===== config.mk =====
export PLATFORM = asap7
export DESIGN_NAME = fifo_read_ctrl
export DESIGN_NICKNAME = d
export VERILOG_FILES = /design/src/rtl/fifo_pkg.sv /design/src/rtl/sync_2ff.sv /design/src/rtl/fifo_read_ctrl.sv
export SDC_FILE = /design/constraint.sdc
export NUM_CORES = 1
export LEC_CHECK = 0
export BUFFER_PORTS_ARGS = -buffer_cell BUFx2_ASAP7_75t_R
export CAP_MARGIN = 40
export CELL_PAD_IN_SITES_DETAIL_PLACEMENT = 2
export CELL_PAD_IN_SITES_GLOBAL_PLACEMENT = 2
export CORE_MARGIN = 0.75
export CORE_UTILIZATION = 43
export CORNER = BC
export DETAILED_ROUTE_END_ITERATION = 6
export PLACE_DENSITY = 0.9
export SLEW_MARGIN = 10
export SYNTH_ARGS = -nofsm -noshare
export SYNTH_HDL_FRONTEND = slang
export SYNTH_SLANG_ARGS = --single-unit

===== constraint.sdc =====
# times in ps, capacitances in fF
create_clock -name clk_i -period 680 [get_ports clk_i]
set_input_delay 68 -clock clk_i [delete_from_list [all_inputs] [get_ports clk_i]]
set_output_delay 68 -clock clk_i [all_outputs]
set_load 2 [all_outputs]

===== src/rtl/fifo_pkg.sv =====
// Shared async-FIFO helpers: pointer width defaults and Gray/binary conversion.
// Used by both the read and the write pointer controllers.
package fifo_pkg;

  localparam int unsigned ADDR_SIZE_DFLT  = 8;
  localparam int unsigned DATA_WIDTH_DFLT = 8;
  localparam int unsigned PTR_MAX_W       = 32;

  typedef logic [PTR_MAX_W-1:0] ptr_word_t;

  function automatic ptr_word_t bin2gray(input ptr_word_t b);
    return b ^ (b >> 1);
  endfunction

  // Pointers narrower than PTR_MAX_W are zero-extended, so the upper bits stay zero.
  function automatic ptr_word_t gray2bin(input ptr_word_t g);
    ptr_word_t b;
    b[PTR_MAX_W-1] = g[PTR_MAX_W-1];
    for (int unsigned i = PTR_MAX_W - 1; i > 0; i--) begin
      b[i-1] = b[i] ^ g[i-1];
    end
    return b;
  endfunction

endpackage


===== src/rtl/sync_2ff.sv =====
// Two-flop synchroniser for a Gray-coded pointer crossing clock domains.
module sync_2ff #(
  parameter int unsigned W = 1
) (
  input  logic         clk_i,
  input  logic         rst_i,
  input  logic [W-1:0] d_i,
  output logic [W-1:0] q_o
);

  logic [W-1:0] meta_q;
  logic [W-1:0] sync_q;

  always_ff @(posedge clk_i or negedge rst_i) begin
    if (!rst_i) begin
      meta_q <= '0;
      sync_q <= '0;
    end else begin
      meta_q <= d_i;
      sync_q <= meta_q;
    end
  end

  assign q_o = sync_q;

endmodule


===== src/rtl/fifo_read_ctrl.sv =====
// Async FIFO read-side controller: read pointer, write-pointer sync, empty/level
// flags and a first-word-fall-through output stage with a one-entry skid buffer.
module fifo_read_ctrl
  import fifo_pkg::*;
#(
  parameter int unsigned ADDR_SIZE  = fifo_pkg::ADDR_SIZE_DFLT,
  parameter int unsigned DATA_WIDTH = fifo_pkg::DATA_WIDTH_DFLT,
  parameter int unsigned AE_THRESH  = 4
) (
  input  logic                  clk_i,
  input  logic                  rst_i,
  input  logic [ADDR_SIZE:0]    wr_ptr_i,
  input  logic [DATA_WIDTH-1:0] mem_data_i,
  input  logic                  ready_i,
  output logic [ADDR_SIZE:0]    ptr_o,
  output logic [ADDR_SIZE-1:0]  addr_o,
  output logic                  mem_rd_en_o,
  output logic [DATA_WIDTH-1:0] data_o,
  output logic                  valid_o,
  output logic                  empty_o,
  output logic [ADDR_SIZE:0]    level_o,
  output logic                  almost_empty_o
);

  localparam int unsigned PW = ADDR_SIZE + 1;
  localparam logic [PW-1:0] AE_LVL = PW'(AE_THRESH);

  logic [PW-1:0]         wq2;
  logic [PW-1:0]         wq2_bin;
  logic [PW-1:0]         rd_bin_q, rd_bin_d;
  logic [PW-1:0]         rd_gray_q, rd_gray_d;
  logic [PW-1:0]         level_q, level_d;
  logic                  ram_empty_q, ram_empty_d;
  logic                  ae_q, ae_d;
  logic                  pending_q;
  logic                  out_valid_q, out_valid_d;
  logic [DATA_WIDTH-1:0] out_data_q, out_data_d;
  logic                  skid_valid_q, skid_valid_d;
  logic [DATA_WIDTH-1:0] skid_data_q, skid_data_d;
  logic [1:0]            occ;
  logic                  pop;
  logic                  fetch;

  sync_2ff #(.W(PW)) u_wptr_sync (
    .clk_i (clk_i),
    .rst_i (rst_i),
    .d_i   (wr_ptr_i),
    .q_o   (wq2)
  );

  always_comb begin
    occ   = {1'b0, out_valid_q} + {1'b0, skid_valid_q};
    pop   = out_valid_q & ready_i;
    // occ + pending - pop < 2, rearranged to avoid unsigned underflow.
    fetch = ~ram_empty_q &
            (({1'b0, occ} + {2'b00, pending_q}) < (3'd2 + {2'b00, pop}));

    rd_bin_d    = rd_bin_q + {{ADDR_SIZE{1'b0}}, fetch};
    rd_gray_d   = PW'(bin2gray(ptr_word_t'(rd_bin_d)));
    ram_empty_d = (rd_gray_d == wq2);
    wq2_bin     = PW'(gray2bin(ptr_word_t'(wq2)));
    level_d     = wq2_bin - rd_bin_d;
    ae_d        = (level_d <= AE_LVL);

    out_valid_d  = out_valid_q;
    out_data_d   = out_data_q;
    skid_valid_d = skid_valid_q;
    skid_data_d  = skid_data_q;

    if (pending_q) begin
      if (!out_valid_q || pop) begin
        out_valid_d = 1'b1;
        if (pop && skid_valid_q) begin
          // Skid word is older than the returning RAM word, so it goes out first.
          out_data_d  = skid_data_q;
          skid_data_d = mem_data_i;
        end else begin
          out_data_d  = mem_data_i;
        end
      end else begin
        skid_valid_d = 1'b1;
        skid_data_d  = mem_data_i;
      end
    end else if (pop) begin
      out_valid_d  = skid_valid_q;
      out_data_d   = skid_valid_q ? skid_data_q : out_data_q;
      skid_valid_d = 1'b0;
    end
  end

  always_ff @(posedge clk_i or negedge rst_i) begin
    if (!rst_i) begin
      rd_bin_q     <= '0;
      rd_gray_q    <= '0;
      ram_empty_q  <= 1'b1;
      pending_q    <= 1'b0;
      level_q      <= '0;
      ae_q         <= 1'b1;
      out_valid_q  <= 1'b0;
      out_data_q   <= '0;
      skid_valid_q <= 1'b0;
      skid_data_q  <= '0;
    end else begin
      rd_bin_q     <= rd_bin_d;
      rd_gray_q    <= rd_gray_d;
      ram_empty_q  <= ram_empty_d;
      pending_q    <= fetch;
      level_q      <= level_d;
      ae_q         <= ae_d;
      out_valid_q  <= out_valid_d;
      out_data_q   <= out_data_d;
      skid_valid_q <= skid_valid_d;
      skid_data_q  <= skid_data_d;
    end
  end

  assign ptr_o          = rd_gray_q;
  assign addr_o         = rd_bin_q[ADDR_SIZE-1:0];
  assign mem_rd_en_o    = fetch;
  assign data_o         = out_data_q;
  assign valid_o        = out_valid_q;
  assign empty_o        = ~out_valid_q;
  assign level_o        = level_q;
  assign almost_empty_o = ae_q;

endmodule

## Yosys cells after proc, flatten, opt, wreduce, memory -nomap -nowiden

Index checks and enable logic that the tools add are counted.

- Add/sub/neg operators: 5
- $lt $le $gt $ge: 2
- Equal/unequal tests: 4
- Multiplexer cells: 13
- Bitwise gates (word level): 13
- Reduce and logical (&&, ||, !) cells: 9

Operator list:

| kind | count |
|---|---|
| 2-to-1 mux 8 bit | 7 |
| adder 9 x 1 -> 9 bit | 1 |
| == test 9 bit | 1 |
| <= comparator 9 x 3 -> 1 bit (second input constant) | 1 |
| subtractor 9 bit | 1 |
| XOR 9 x 8 -> 9 bit | 1 |
| XOR 1 bit | 8 |
| 2-to-1 mux 1 bit | 6 |
| AND reduction 2 bit | 3 |
| != test 2 x 1 -> 1 bit (second input constant) | 2 |
| nonzero test 2 bit | 2 |
| adder 2 x 1 -> 3 bit | 1 |
| adder 2 x 1 -> 3 bit (first input constant) | 1 |
| less-than comparator 3 bit | 1 |
| AND reduction 3 bit | 1 |
| adder 1 x 1 -> 2 bit | 1 |
| bitwise AND 1 bit | 2 |
| != test 2 bit (second input constant) | 1 |
| NOT 1 bit | 2 |
| logical AND 1 bit | 1 |
| zero test 1 bit | 1 |
| logical OR 1 bit | 1 |

- Flip-flop bits (word level): 66
- Input port bits: 20
- Output and inout bits: 38
- Logic and storage cells: 58

## Depth between registers and ports, before layout

Gate-level depths: netlist of run 1.

- Word-level depth: 10
- Mapped depth: 17
- Depth with buffers taken out: 17

## Hierarchy

From an unflattened synthesis of run 1, not the netlist that was laid out.

- Cells, all modules: 320
- Area, all modules: 51.161 µm²

Modules (own cells, without submodules):

| module | times used | cells an instance | area each (µm²) | sequential area each (µm²) |
|---|---|---|---|---|
| fifo_read_ctrl | 1 | 283 | 42.982 | 17.817 |
| sync_2ff | 1 | 37 | 8.179 | 6.823 |

## Worst setup path before layout of run 1

No wires, ideal clock.

- Kind: reg-to-reg
- Start: reg u_wptr_sync.sync_q[6], in the netlist u_wptr_sync.q_o[6]
- End: reg ae_q, in the netlist almost_empty_o
- Setup time: 15.4 ps
- Arrival time: 442.0 ps
- Required time: 664.6 ps
- Setup slack: 222.6 ps
- Stages on the path, launching flop included: 18
- Path buffers: 0
- Period minus slack after synthesis: 457.4 ps
- Path through: DFFASRHQNx1 XNOR2x1 XNOR2x1 XNOR2x2 XNOR2x1 XNOR2x2 XNOR2x2 AND2x2 FAx1 INVx1 OA211x2 OAI21x1 OA211x2 OA221x2 AND2x2 XNOR2x2 OR5x1 NOR3x1

- Longest elaborated chain between the ends: 9

Ends and longest elaborated chain:

| what | RTL line | source |
|---|---|---|
| start: declaration | sync_2ff.sv:12 | `logic [W-1:0] sync_q;` |
| start signal: assignment | sync_2ff.sv:20 | `sync_q <= meta_q;` |
| XOR 1 bit * | fifo_pkg.sv:20 | `b[i-1] = b[i] ^ g[i-1];` |
| XOR 1 bit (6 in a row) | fifo_pkg.sv:20 |  |
| subtractor 9 bit * | fifo_read_ctrl.sv:62 | `level_d = wq2_bin - rd_bin_d;` |
| net level_d[6] | fifo_read_ctrl.sv:32 | `logic [PW-1:0] level_q, level_d;` |
| <= comparator 9 x 3 -> 1 bit * | fifo_read_ctrl.sv:63 | `ae_d = (level_d <= AE_LVL);` |
| net ae_d | fifo_read_ctrl.sv:34 | `logic ae_q, ae_d;` |
| end signal: assignment | fifo_read_ctrl.sv:98 | `ae_q <= 1'b1;` |
| end signal: assignment | fifo_read_ctrl.sv:109 | `ae_q <= ae_d;` |
| end: declaration | fifo_read_ctrl.sv:34 |  |

The timed path passes the listed nets; every way through them passes the cells marked *.
A chain may end at the register's enable or synchronous reset.

## Worst setup path in the final report of run 1

- Start: reg u_wptr_sync.sync_q[7], in the netlist u_wptr_sync.q_o[7]
- End: reg ae_q, in the netlist almost_empty_o

- Longest elaborated chain between the ends: 10

Ends and longest elaborated chain:

| what | RTL line |
|---|---|
| XOR 1 bit * (2 in a row) | fifo_pkg.sv:20 |
| XOR 1 bit (6 in a row) | fifo_pkg.sv:20 |
| subtractor 9 bit * | fifo_read_ctrl.sv:62 |
| net level_d[6] | fifo_read_ctrl.sv:32 |
| <= comparator 9 x 3 -> 1 bit * | fifo_read_ctrl.sv:63 |
| net ae_d | fifo_read_ctrl.sv:34 |

Marks and branches as above.

==> flow_metrics.tcl, run 1 <==
set metrics [dict create \
    synth_largest_area_cell "DFFASRHQNx1" \
    io_pins 58 \
    ir_drop_uv 5310 \
    ys.flop_type "DFFASRHQNx1" \
    rsz0062_at_grt "no" \
    p_sw_share_pct 38.3 \
    rows 39 \
    status "completed" \
    maxSlewViolCount 0 \
    cp_slowest_cell "DFFASRHQNx1" \
    path_class "reg -> reg" \
    netlist-cell-type-count 35 \
    place_inst 508 \
    cp.arrival_ps 515 \
    fin_crit_sh_pct 71.0 \
    post_drt_wl_per_cell_um 1.75 \
    grtUsageTotal_pct 7.88 \
    worstPathMaxFanout 7 \
    relSlewSlack_pct 68.8 \
    syn_to_final_growth_pct 21.0 \
    wl_m4_um 68 \
    vias 3076 \
    postCtsSetupRepairBufs 0 \
    htreeDepth 3 \
    nets 462 \
    worstRegToRegCells 17 \
    async_flop_share_pct 100 \
    cts_resized 0 \
    yosysTopAreaCellShare_pct 49.3 \
    startpoint "u_wptr_sync.q_o[7]" \
    synthCells 319 \
    hold_class "in -> reg" \
    seqPwrFrac_pct 27.8 \
    die_w_um 12.3 \
    grt_pass1_vias 3192 \
    cp-end-kind "register" \
    clockBufferDepth 2 \
    cp_common_cell "XNOR2x2" \
    fin_area_um2 60.5 \
    r2r-start "u_wptr_sync.q_o[7]" \
    synth_warnings 1 \
    grt_max_degree 39 \
    cts-root-buf "BUFx4" \
    diodes 0 \
    firstDrtPassIters 2 \
    final-setup-viol-count 0 \
    overflow 0 \
    clk_pin_slew_ps 17 \
    wl_m3_um 478 \
    die_area_um2 151 \
    crit_chain "XNOR2x1 > XNOR2x1 > XNOR2x2 > XNOR2x1 > XNOR2x2 > XNOR2x2 > AND2x2 > FAx1 > INVx1 > OA211x2 > OAI21x1 > OA211x2 > OA221x2 > AND2x2 > XNOR2x2 > OR5x1 > NOR3x1" \
    internal_power_w 0.000598 \
    layout-drive-gt1-share_pct 38.6 \
    timing.final.hold_violations 0 \
    fin_skew_ps 2.74 \
    cpPeakStageDelay_ps 50 \
    ant_nets 0 \
    wl_m2_um 340 \
    initial_core_util_pct 44.2 \
    synth.most_common_cell "DFFASRHQNx1" \
    dieHeight_um 12.3 \
    drtIter0Drc 66 \
    path_delay_family "XOR/XNOR gates" \
    wl_um 915 \
    r2r-end "almost_empty_o" \
    synth_seq_cells 65 \
    core_area_um2 113 \
    viasPerCell 5.87 \
    cts_num_sinks 65 \
    ctsHoldBuffers 0 \
    grt_pass1_wl_um 1500 \
    syn-mean-instance-area_um2 0.157 \
    place.gp.congestion 0.563 \
    ys_top_cells_by_area "DFFASRHQNx1 49%, XNOR2x2 12%, INVx1 5.0%, NAND2x1 4.0%, OA211x2 3.7%" \
    cts_tree "built" \
    worstSkewPairLatency_ps 47 \
    setup.worst_path.end "almost_empty_o" \
    p_clk_share_pct 11.9 \
    finalSetupTns_ps 0 \
    crit_cells 17 \
    fin_crit_ps 482 \
    power_frac_comb_pct 60.3 \
    critPathBufInv 1 \
    clock.fmax_mhz 2070 \
    finalNonFillerCells 524 \
    cts_buffers 9 \
    place_area_um2 58.6 \
    drc 0 \
    pwr_density_cell_nw_per_um2 16000 \
    cp.required_ps 713 \
    port_buffers 57 \
    r2r_slack_ps 198 \
    synth_common_cells "65 x DFFASRHQNx1, 57 x INVx1, 38 x XNOR2x2" \
    dp_hpwl_um 725 \
    maxCapViolCount 0 \
    nFillCells 749 \
    p_leak_nw 30.3 \
    yosysSeqAreaShare_pct 49.3 \
    worst-slew-pin-transition_ps 100 \
    cp-start-kind "register" \
    p_sw_w 0.000372 \
    netlist_area_um2 50.0 \
]
[flip-flops by register name, indices dropped and copies added (netlist names), 8 cells and up]
name,cells
rd_bin_q,9
u_wptr_sync.q_o,9
skid_data_q,8
data_o,8
u_wptr_sync.meta_q,9
level_o,9
ptr_o,8
[power by group through the flow]
stage | Clock (W) | Sequential, W | Combinational [W]
4_1_cts | 0.000117 | 0.000270 | 0.000590
5_1_grt | 0.000122 | 0.000273 | 0.000612
3_5_place_dp | 0 | 0.000273 | 0.000588
2_1_floorplan | 0 | 0.000257 | 0.000515
3_3_place_gp | 0 | 0.000272 | 0.000577
6_report | 0.000115 | 0.000269 | 0.000585
[final cells by class]
class	count	area [µm²]	share of cell area (%)
clock buffers	13	1.63	2.70
clock inverters	3	0.248	0.410
inverters	57	2.49	4.12
multi-input cells	185	21.9	36.2
flip-flops and latches	65	24.6	40.7
well taps	78	2.27	3.76
tie cells	65	2.84	4.70
repair buffers	58	4.48	7.40
[placed cells by master (no fill, tap or decap), types with 2 or more instances in the layout]
master	netlist	routed
NOR2x1	10	10
DFFASRHQNx1	65	65
OR2x2	6	6
AND3x1	3	3
INVx4	0	2
TIEHIx1	1	65
XOR2x2	5	5
OAI21x1	3	3
AOI21x1	13	13
OA21x2	16	16
XNOR2x2	38	38
AO21x1	14	14
BUFx4	0	9
OR3x1	6	6
BUFx12	0	2
OA211x2	16	16
AND4x1	2	2
XNOR2x1	5	5
NAND2x1	23	23
INVx1	57	57
BUFx2	7	58
AND2x2	12	12
[per-layer routing]
layer / share of wire (%) / vias up / global-route usage (%)
M1: - / 1177 / -
M2: 37 / 1729 / 16.3
M3: 52 / 134 / 16.6
M4: 7.4 / 36 / 3.01
M5: 3.1 / 0 / 2.73
M6: 0 / 0 / 0
M7: 0 / - / 0
[cells by family (layout without fill, tap and decap cells)]
| group | count (synthesis) | in the layout | share of synthesized area, % |
|---|---|---|---|
| DFF | 65 | 65 | 49.3 |
| AOI/OAI and AO/OA | 69 | 69 | 15.6 |
| other | 1 | 65 | 0.0875 |
| and+or+nand+nor | 66 | 66 | 11.9 |
| adders and majority gates | 2 | 2 | 0.671 |
| xor gates and xnor gates | 48 | 48 | 15.5 |
| buffers and inverters | 68 | 131 | 6.88 |
[worst min path at each step]
| stage | startpoint | to | slack [ps] | cells past startpoint |
|---|---|---|---|---|
| after floorplan | u_wptr_sync.meta_q[0] | u_wptr_sync.q_o[0] | 31 | 1 |
| after global placement | u_wptr_sync.meta_q[2] | u_wptr_sync.q_o[2] | 31 | 1 |
| after detailed placement | u_wptr_sync.meta_q[3] | u_wptr_sync.q_o[3] | 31 | 1 |
| after CTS | wr_ptr_i[7] | u_wptr_sync.meta_q[7] | 18 | 1 |
| after global routing | wr_ptr_i[1] | u_wptr_sync.meta_q[1] | 15 | 1 |
| final | wr_ptr_i[7] | u_wptr_sync.meta_q[7] | 19 | 1 |
[per-stage QoR]
stage / worst slack [ps] / total power [W] / utilization, % / hold slack (ps)
after floorplan: 223 / 0.000773 / - / 30.8
after global placement: 210 / 0.000848 / 51.5 / 30.9
after detailed placement: 199 / 0.000861 / 51.8 / 31.3
after CTS: 195 / 0.000977 / 53.4 / 17.9
after global routing: 179 / 0.00101 / 53.4 / 14.8
final: 198 / 0.000970 / 53.4 / 18.6
No activity file was read; power rests on OpenSTA's default activity.
==> run 2, diff against run 1 <==
- CORE_UTILIZATION: 43 -> 36
- PLACE_DENSITY: 0.9 -> 0.81
- clock period: 680 -> 440 ps (I/O delays scaled with it)
==> run 2 against run 1 <==
Routed wire length rose by 1.4%; maximum frequency rose by 13%; worst hold slack worse by 12 ps; first-iteration DRC count fell by 11%; die area grew 17%; largest power group unchanged.
==> flow_metrics.tcl, run 2 (synthesis results as in run 1) <==
set metrics [dict create \
    status "completed" \
    syn_to_final_growth_pct 24.1 \
    relSlewSlack_pct 51.7 \
    wl_um 928 \
    p_sw_w 0.000574 \
    post_drt_wl_per_cell_um 1.69 \
    cp-start-kind "register" \
    firstDrtPassIters 2 \
    total_power_w 0.00152 \
    place.gp.congestion 0.517 \
    layout_common_cells "67 x BUFx2, 65 x DFFASRHQNx1, 65 x TIEHIx1, 57 x INVx1, 38 x XNOR2x2" \
    rows 43 \
    io_pins 58 \
    worstSkewPairLatency_ps 47 \
    viasPerCell 5.78 \
    fin_skew_ps 3.25 \
    internal_power_w 0.000945 \
    dp_hpwl_um 706 \
    place_inst 520 \
    hold_class "in -> reg" \
    p_sw_share_pct 37.8 \
    worst-slew-pin-transition_ps 154 \
    cp-end-kind "register" \
    grt_pass1_vias 3240 \
    overflow 0 \
    cp.required_ps 473 \
    final-setup-viol-count 0 \
    maxCapViolCount 0 \
    port_buffers 57 \
    grt_max_degree 44 \
    p_clk_share_pct 12.1 \
    clockBufferDepth 2 \
    finalNonFillerCells 550 \
    core_area_um2 137 \
    finalSetupTns_ps 0 \
    hold_start "wr_ptr_i[1]" \
    wl_m2_um 372 \
    layout-drive-gt1-share_pct 40.9 \
    fin_crit_sh_pct 97.0 \
    rsz0062_at_grt "no" \
    die_w_um 13.3 \
    cts_tree "built" \
    dieHeight_um 13.3 \
    wl_m3_um 461 \
    pwr_density_cell_nw_per_um2 24500 \
    htreeDepth 3 \
    clock.fmax_mhz 2340 \
    initial_core_util_pct 36.6 \
    ir_drop_uv 6190 \
    power_frac_comb_pct 60.6 \
    fin_crit_ps 427 \
    cts_num_sinks 65 \
    startpoint "u_wptr_sync.q_o[8]" \
    layout_commonest_cell "BUFx2" \
    path_class "reg -> reg" \
    grtUsageTotal_pct 6.80 \
    nets 481 \
    drtIter0Drc 59 \
    p_leak_nw 31.2 \
    seqPwrFrac_pct 27.4 \
    cp.arrival_ps 460 \
    cts-root-buf "BUFx4" \
    cts_buffers 9 \
    maxSlewViolCount 0 \
    drc 0 \
    timing.final.hold_violations 0 \
    wl_m4_um 64 \
    worstPathMaxFanout 5 \
    clk_pin_slew_ps 16 \
    vias 3181 \
    die_area_um2 176 \
    diodes 0 \
    ant_nets 0 \
    r2r-start "u_wptr_sync.q_o[8]" \
    grt_pass1_wl_um 1520 \
]
==> run 2: area by class of cell <==
class	count	area [µm²]
Clock inverter	1	0.0729
Clock buffer	14	1.81
Multi-Input combinational cell	185	21.9
Timing Repair Buffer	77	5.77
Inverter	57	2.49
Tie cell	65	2.84
Sequential cell	65	24.6
Fill cell	870	74.6
Tap cell	86	2.51
==> run 2: critical path, stage by stage (launching register included) <==
cell and delay [ps]:
DFFASRHQNx1 48, XNOR2x1 24, XNOR2x1 22, XNOR2x2 30, XNOR2x1 22, XNOR2x2 26
XNOR2x2 28, AND2x4 15, FAx1 20, INVx1 15, OA211x2 31, OAI21x1 9
OA211x2 25, OA221x2 19, AND2x2 15, XNOR2x2 25, OR5x1 29, NOR3x1 9
==> run 2: metal layers <==
layer / up-vias / global-route usage (%) / share of wire, %
M2: 1800 / 14.1 / 40
M3: 126 / 14.0 / 50
M4: 39 / 2.59 / 6.9
M6: 0 / 0 / 0
M5: 0 / 2.69 / 3.2
M1: 1216 / - / -
M7: - / 0 / 0
==> run 2: power groups by stage <==
stage / combinational, W / sequential (W) / clock, W
after CTS: 0.000923 / 0.000417 / 0.000186
after floorplan: 0.000800 / 0.000398 / 0
final: 0.000920 / 0.000416 / 0.000183
after global routing: 0.000963 / 0.000422 / 0.000193
after detailed placement: 0.000920 / 0.000422 / 0
after global placement: 0.000907 / 0.000420 / 0
==> run 2: path summary, 6_finish.rpt <==
check	slack [ps]	cells after the start	end
worst max register to register	13	17	almost_empty_o
min in group asynchronous	20	1	u_wptr_sync.meta_q[7]
worst min register to register	30	1	u_wptr_sync.q_o[1]
worst min-delay path	7	2	u_wptr_sync.meta_q[1]
worst max-delay path	13	17	almost_empty_o
max in group asynchronous	333	2	data_o[2]
==> run 2: repair_timing <==
item,4_1_cts,5_1_grt
setup endpoints to repair,1,1
pin swaps,0,2
hold endpoints to repair,9,0
setup buffers,1,5
resized for setup,0,0
hold buffers,9,0
==> run 2: stage by stage <==
step | hold WS [ps] | setup WS (ps) | utilization, % | area (µm²)
2_1_floorplan | 18.2 | -11.7 | - | 52.9
4_1_cts | 5.37 | 0.471 | 45.1 | 61.6
3_3_place_gp | 30.8 | 10.5 | 43.2 | 59.0
5_1_grt | 3.49 | 0.930 | 45.4 | 62.1
3_5_place_dp | 31.5 | 3.63 | 43.2 | 59.0
6_report | 6.94 | 13.4 | 45.4 | 62.1
==> run 3, diff against run 2 <==
- PLACE_DENSITY: 0.81 -> default
- PLACE_DENSITY_LB_ADDON: default -> 0.1
==> run 3 against run 2 <==
Routed wire length fell by 2.9%; sequential share of layout area grew 0.17 points; clock power shrank 9%; global-route usage fell by 0.20 points; total power shrank 1.4%; sequential cell count unchanged; first-iteration DRC count up 31%; worst hold slack worse by 0.59 ps; maximum frequency grew 1.6%; register-to-register slack improved by 7 ps; cell area shrank 0.42%; critical endpoint unchanged.
==> flow_metrics.tcl, run 3 (synthesis results as in run 1) <==
set metrics [dict create \
    p_leak_nw 30.9 \
    grt.busiest_layer "M2" \
    htreeDepth 3 \
    r2r-start "u_wptr_sync.q_o[8]" \
    pwr_density_cell_nw_per_um2 24200 \
    hold_depth 2 \
    vias 3118 \
    place_area_um2 59.1 \
    die_w_um 13.3 \
    port_buffers 57 \
    clock.fmax_mhz 2380 \
    setup_ws_ps 19.9 \
    r2r_slack_ps 20 \
    dieHeight_um 13.3 \
    use_m3_pct 13.0 \
    fin_crit_ps 420 \
    fin_skew_ps 3.13 \
    grt_pass1_wl_um 1470 \
    io_pins 58 \
    path_class "reg -> reg" \
    grt_max_degree 34 \
    multi_input_area_um2 21.9 \
    wl_m4_um 51 \
    cp-end-kind "register" \
    cts-root-buf "BUFx4" \
    wl_um 901 \
    register_area_um2 24.6 \
    cp.required_ps 473 \
    clk_pin_slew_ps 17 \
    cts_num_sinks 65 \
    relSlewSlack_pct 64.0 \
    finalSetupTns_ps 0 \
    post_drt_wl_per_cell_um 1.64 \
    initial_core_util_pct 36.6 \
    ir_drop_uv 5730 \
    layout_commonest_cell "BUFx2" \
    nFillCells 871 \
    drtIter0Drc 77 \
    dp_slack_ps 11.5 \
    grtUsagem2_pct 14.0 \
    clockBufferDepth 2 \
    viasPerCell 5.67 \
    maxSlewViolCount 0 \
    worstRegToRegCells 17 \
    fin_area_um2 61.8 \
    overflow 0 \
    wl_m2_um 368 \
    grt_pass1_vias 3124 \
    drc 0 \
    nets 480 \
    final-setup-viol-count 0 \
    cp-start-kind "register" \
    diodes 0 \
    ant_nets 0 \
    fin_crit_sh_pct 95.5 \
    fin_util_pct 45.2 \
    wl_m3_um 447 \
    timing.final.hold_violations 0 \
    m4_usage_pct 2.50 \
    firstDrtPassIters 2 \
    r2r-end "almost_empty_o" \
    worstSkewPairLatency_ps 47 \
    hold_start "wr_ptr_i[1]" \
    hold-path-endpoint "u_wptr_sync.meta_q[1]" \
    layout-drive-gt1-share_pct 40.9 \
    syn_to_final_growth_pct 23.6 \
    cts_resized 0 \
    grtUsageTotal_pct 6.61 \
    rsz0062_at_grt "no" \
    place.gp.congestion 0.514 \
    cts_tree "built" \
    worstPathMaxFanout 4 \
    cts_buffers 9 \
    maxCapViolCount 0 \
    hold_class "in -> reg" \
    cp.arrival_ps 453 \
    layout_common_cells "67 x BUFx2, 65 x DFFASRHQNx1, 65 x TIEHIx1, 57 x INVx1, 38 x XNOR2x2" \
    rows 43 \
    worst-slew-pin-transition_ps 115 \
    core_area_um2 137 \
    status "completed" \
    dp_hpwl_um 684 \
    die_area_um2 176 \
]
[run 3: cell types whose count changed in the layout (fill, tap and decap cells not counted)]
cell / delta
BUFx12: -1
BUFx3: -1
BUFx8: -1
INVx3: +2
INVx4: +1
[run 3: repair_timing]
item | CTS | global route
setup buffers | 0 | 4
hold endpoints to repair | 9 | 0
hold buffers | 9 | 0
endpoints found under the setup margin | 0 | 1
[run 3: routing by layer]
| metal | part of all wire, % | up-vias |
|---|---|---|
| M5 | 3.8 | 0 |
| M4 | 5.7 | 38 |
| M3 | 50 | 95 |
| M2 | 41 | 1770 |
| M6 | 0 | 0 |
| M1 | - | 1215 |
| M7 | 0 | - |
[run 3: worst max-delay path by stage]
stage / start / slack, ps / end / cells past startpoint
6_report: u_wptr_sync.q_o[8] / 20 / almost_empty_o / 17
5_1_grt: u_wptr_sync.q_o[8] / 6 / almost_empty_o / 17
4_1_cts: u_wptr_sync.q_o[7] / 8 / almost_empty_o / 17
3_5_place_dp: u_wptr_sync.q_o[7] / 12 / almost_empty_o / 17
3_3_place_gp: u_wptr_sync.q_o[7] / 16 / almost_empty_o / 17
2_1_floorplan: u_wptr_sync.q_o[6] / -12 / almost_empty_o / 17
[run 3: report_power, final]
| group | switching, W | internal (W) | leakage (nW) | total, W |
|---|---|---|---|---|
| clock network | 0.0000849 | 0.0000818 | 1.32 | 0.000167 |
| logic | 0.000424 | 0.000493 | 21.8 | 0.000918 |
| registers | 0.0000660 | 0.000348 | 7.78 | 0.000414 |
| total | 0.000575 | 0.000923 | 30.9 | 0.00150 |
[run 3: layout make-up]
| type | instances | share of cell area, % |
|---|---|---|
| Clock inverter | 4 | 0.495 |
| Sequential cell | 65 | 39.9 |
| Clock buffer | 12 | 2.26 |
| Multi-Input combinational cell | 185 | 35.5 |
| Timing Repair Buffer | 76 | 9.20 |
| Tie cell | 65 | 4.60 |
| Tap cell | 86 | 4.06 |
| Inverter | 57 | 4.03 |
[run 3: stage by stage]
step / instances / power (W) / hold WS (ps)
after floorplan: 383 / 0.00120 / 18.2
after detailed placement: 521 / 0.00134 / 31.3
after global placement: 521 / 0.00133 / 30.9
final: 550 / 0.00150 / 6.35
after global routing: 550 / 0.00156 / 3.02
after CTS: 546 / 0.00151 / 4.34
[run 3: worst max-delay path, cell delays in order, from the launching register on]
cell         delay, ps
DFFASRHQNx1         48
XNOR2x1             25
XNOR2x1             23
XNOR2x2             30
XNOR2x1             18
XNOR2x2             24
XNOR2x2             27
AND2x4              15
FAx1                19
INVx1               13
OA211x2             31
OAI21x1              9
OA211x2             25
OA221x2             19
AND2x2              15
XNOR2x2             25
OR5x1               29
NOR3x1               9
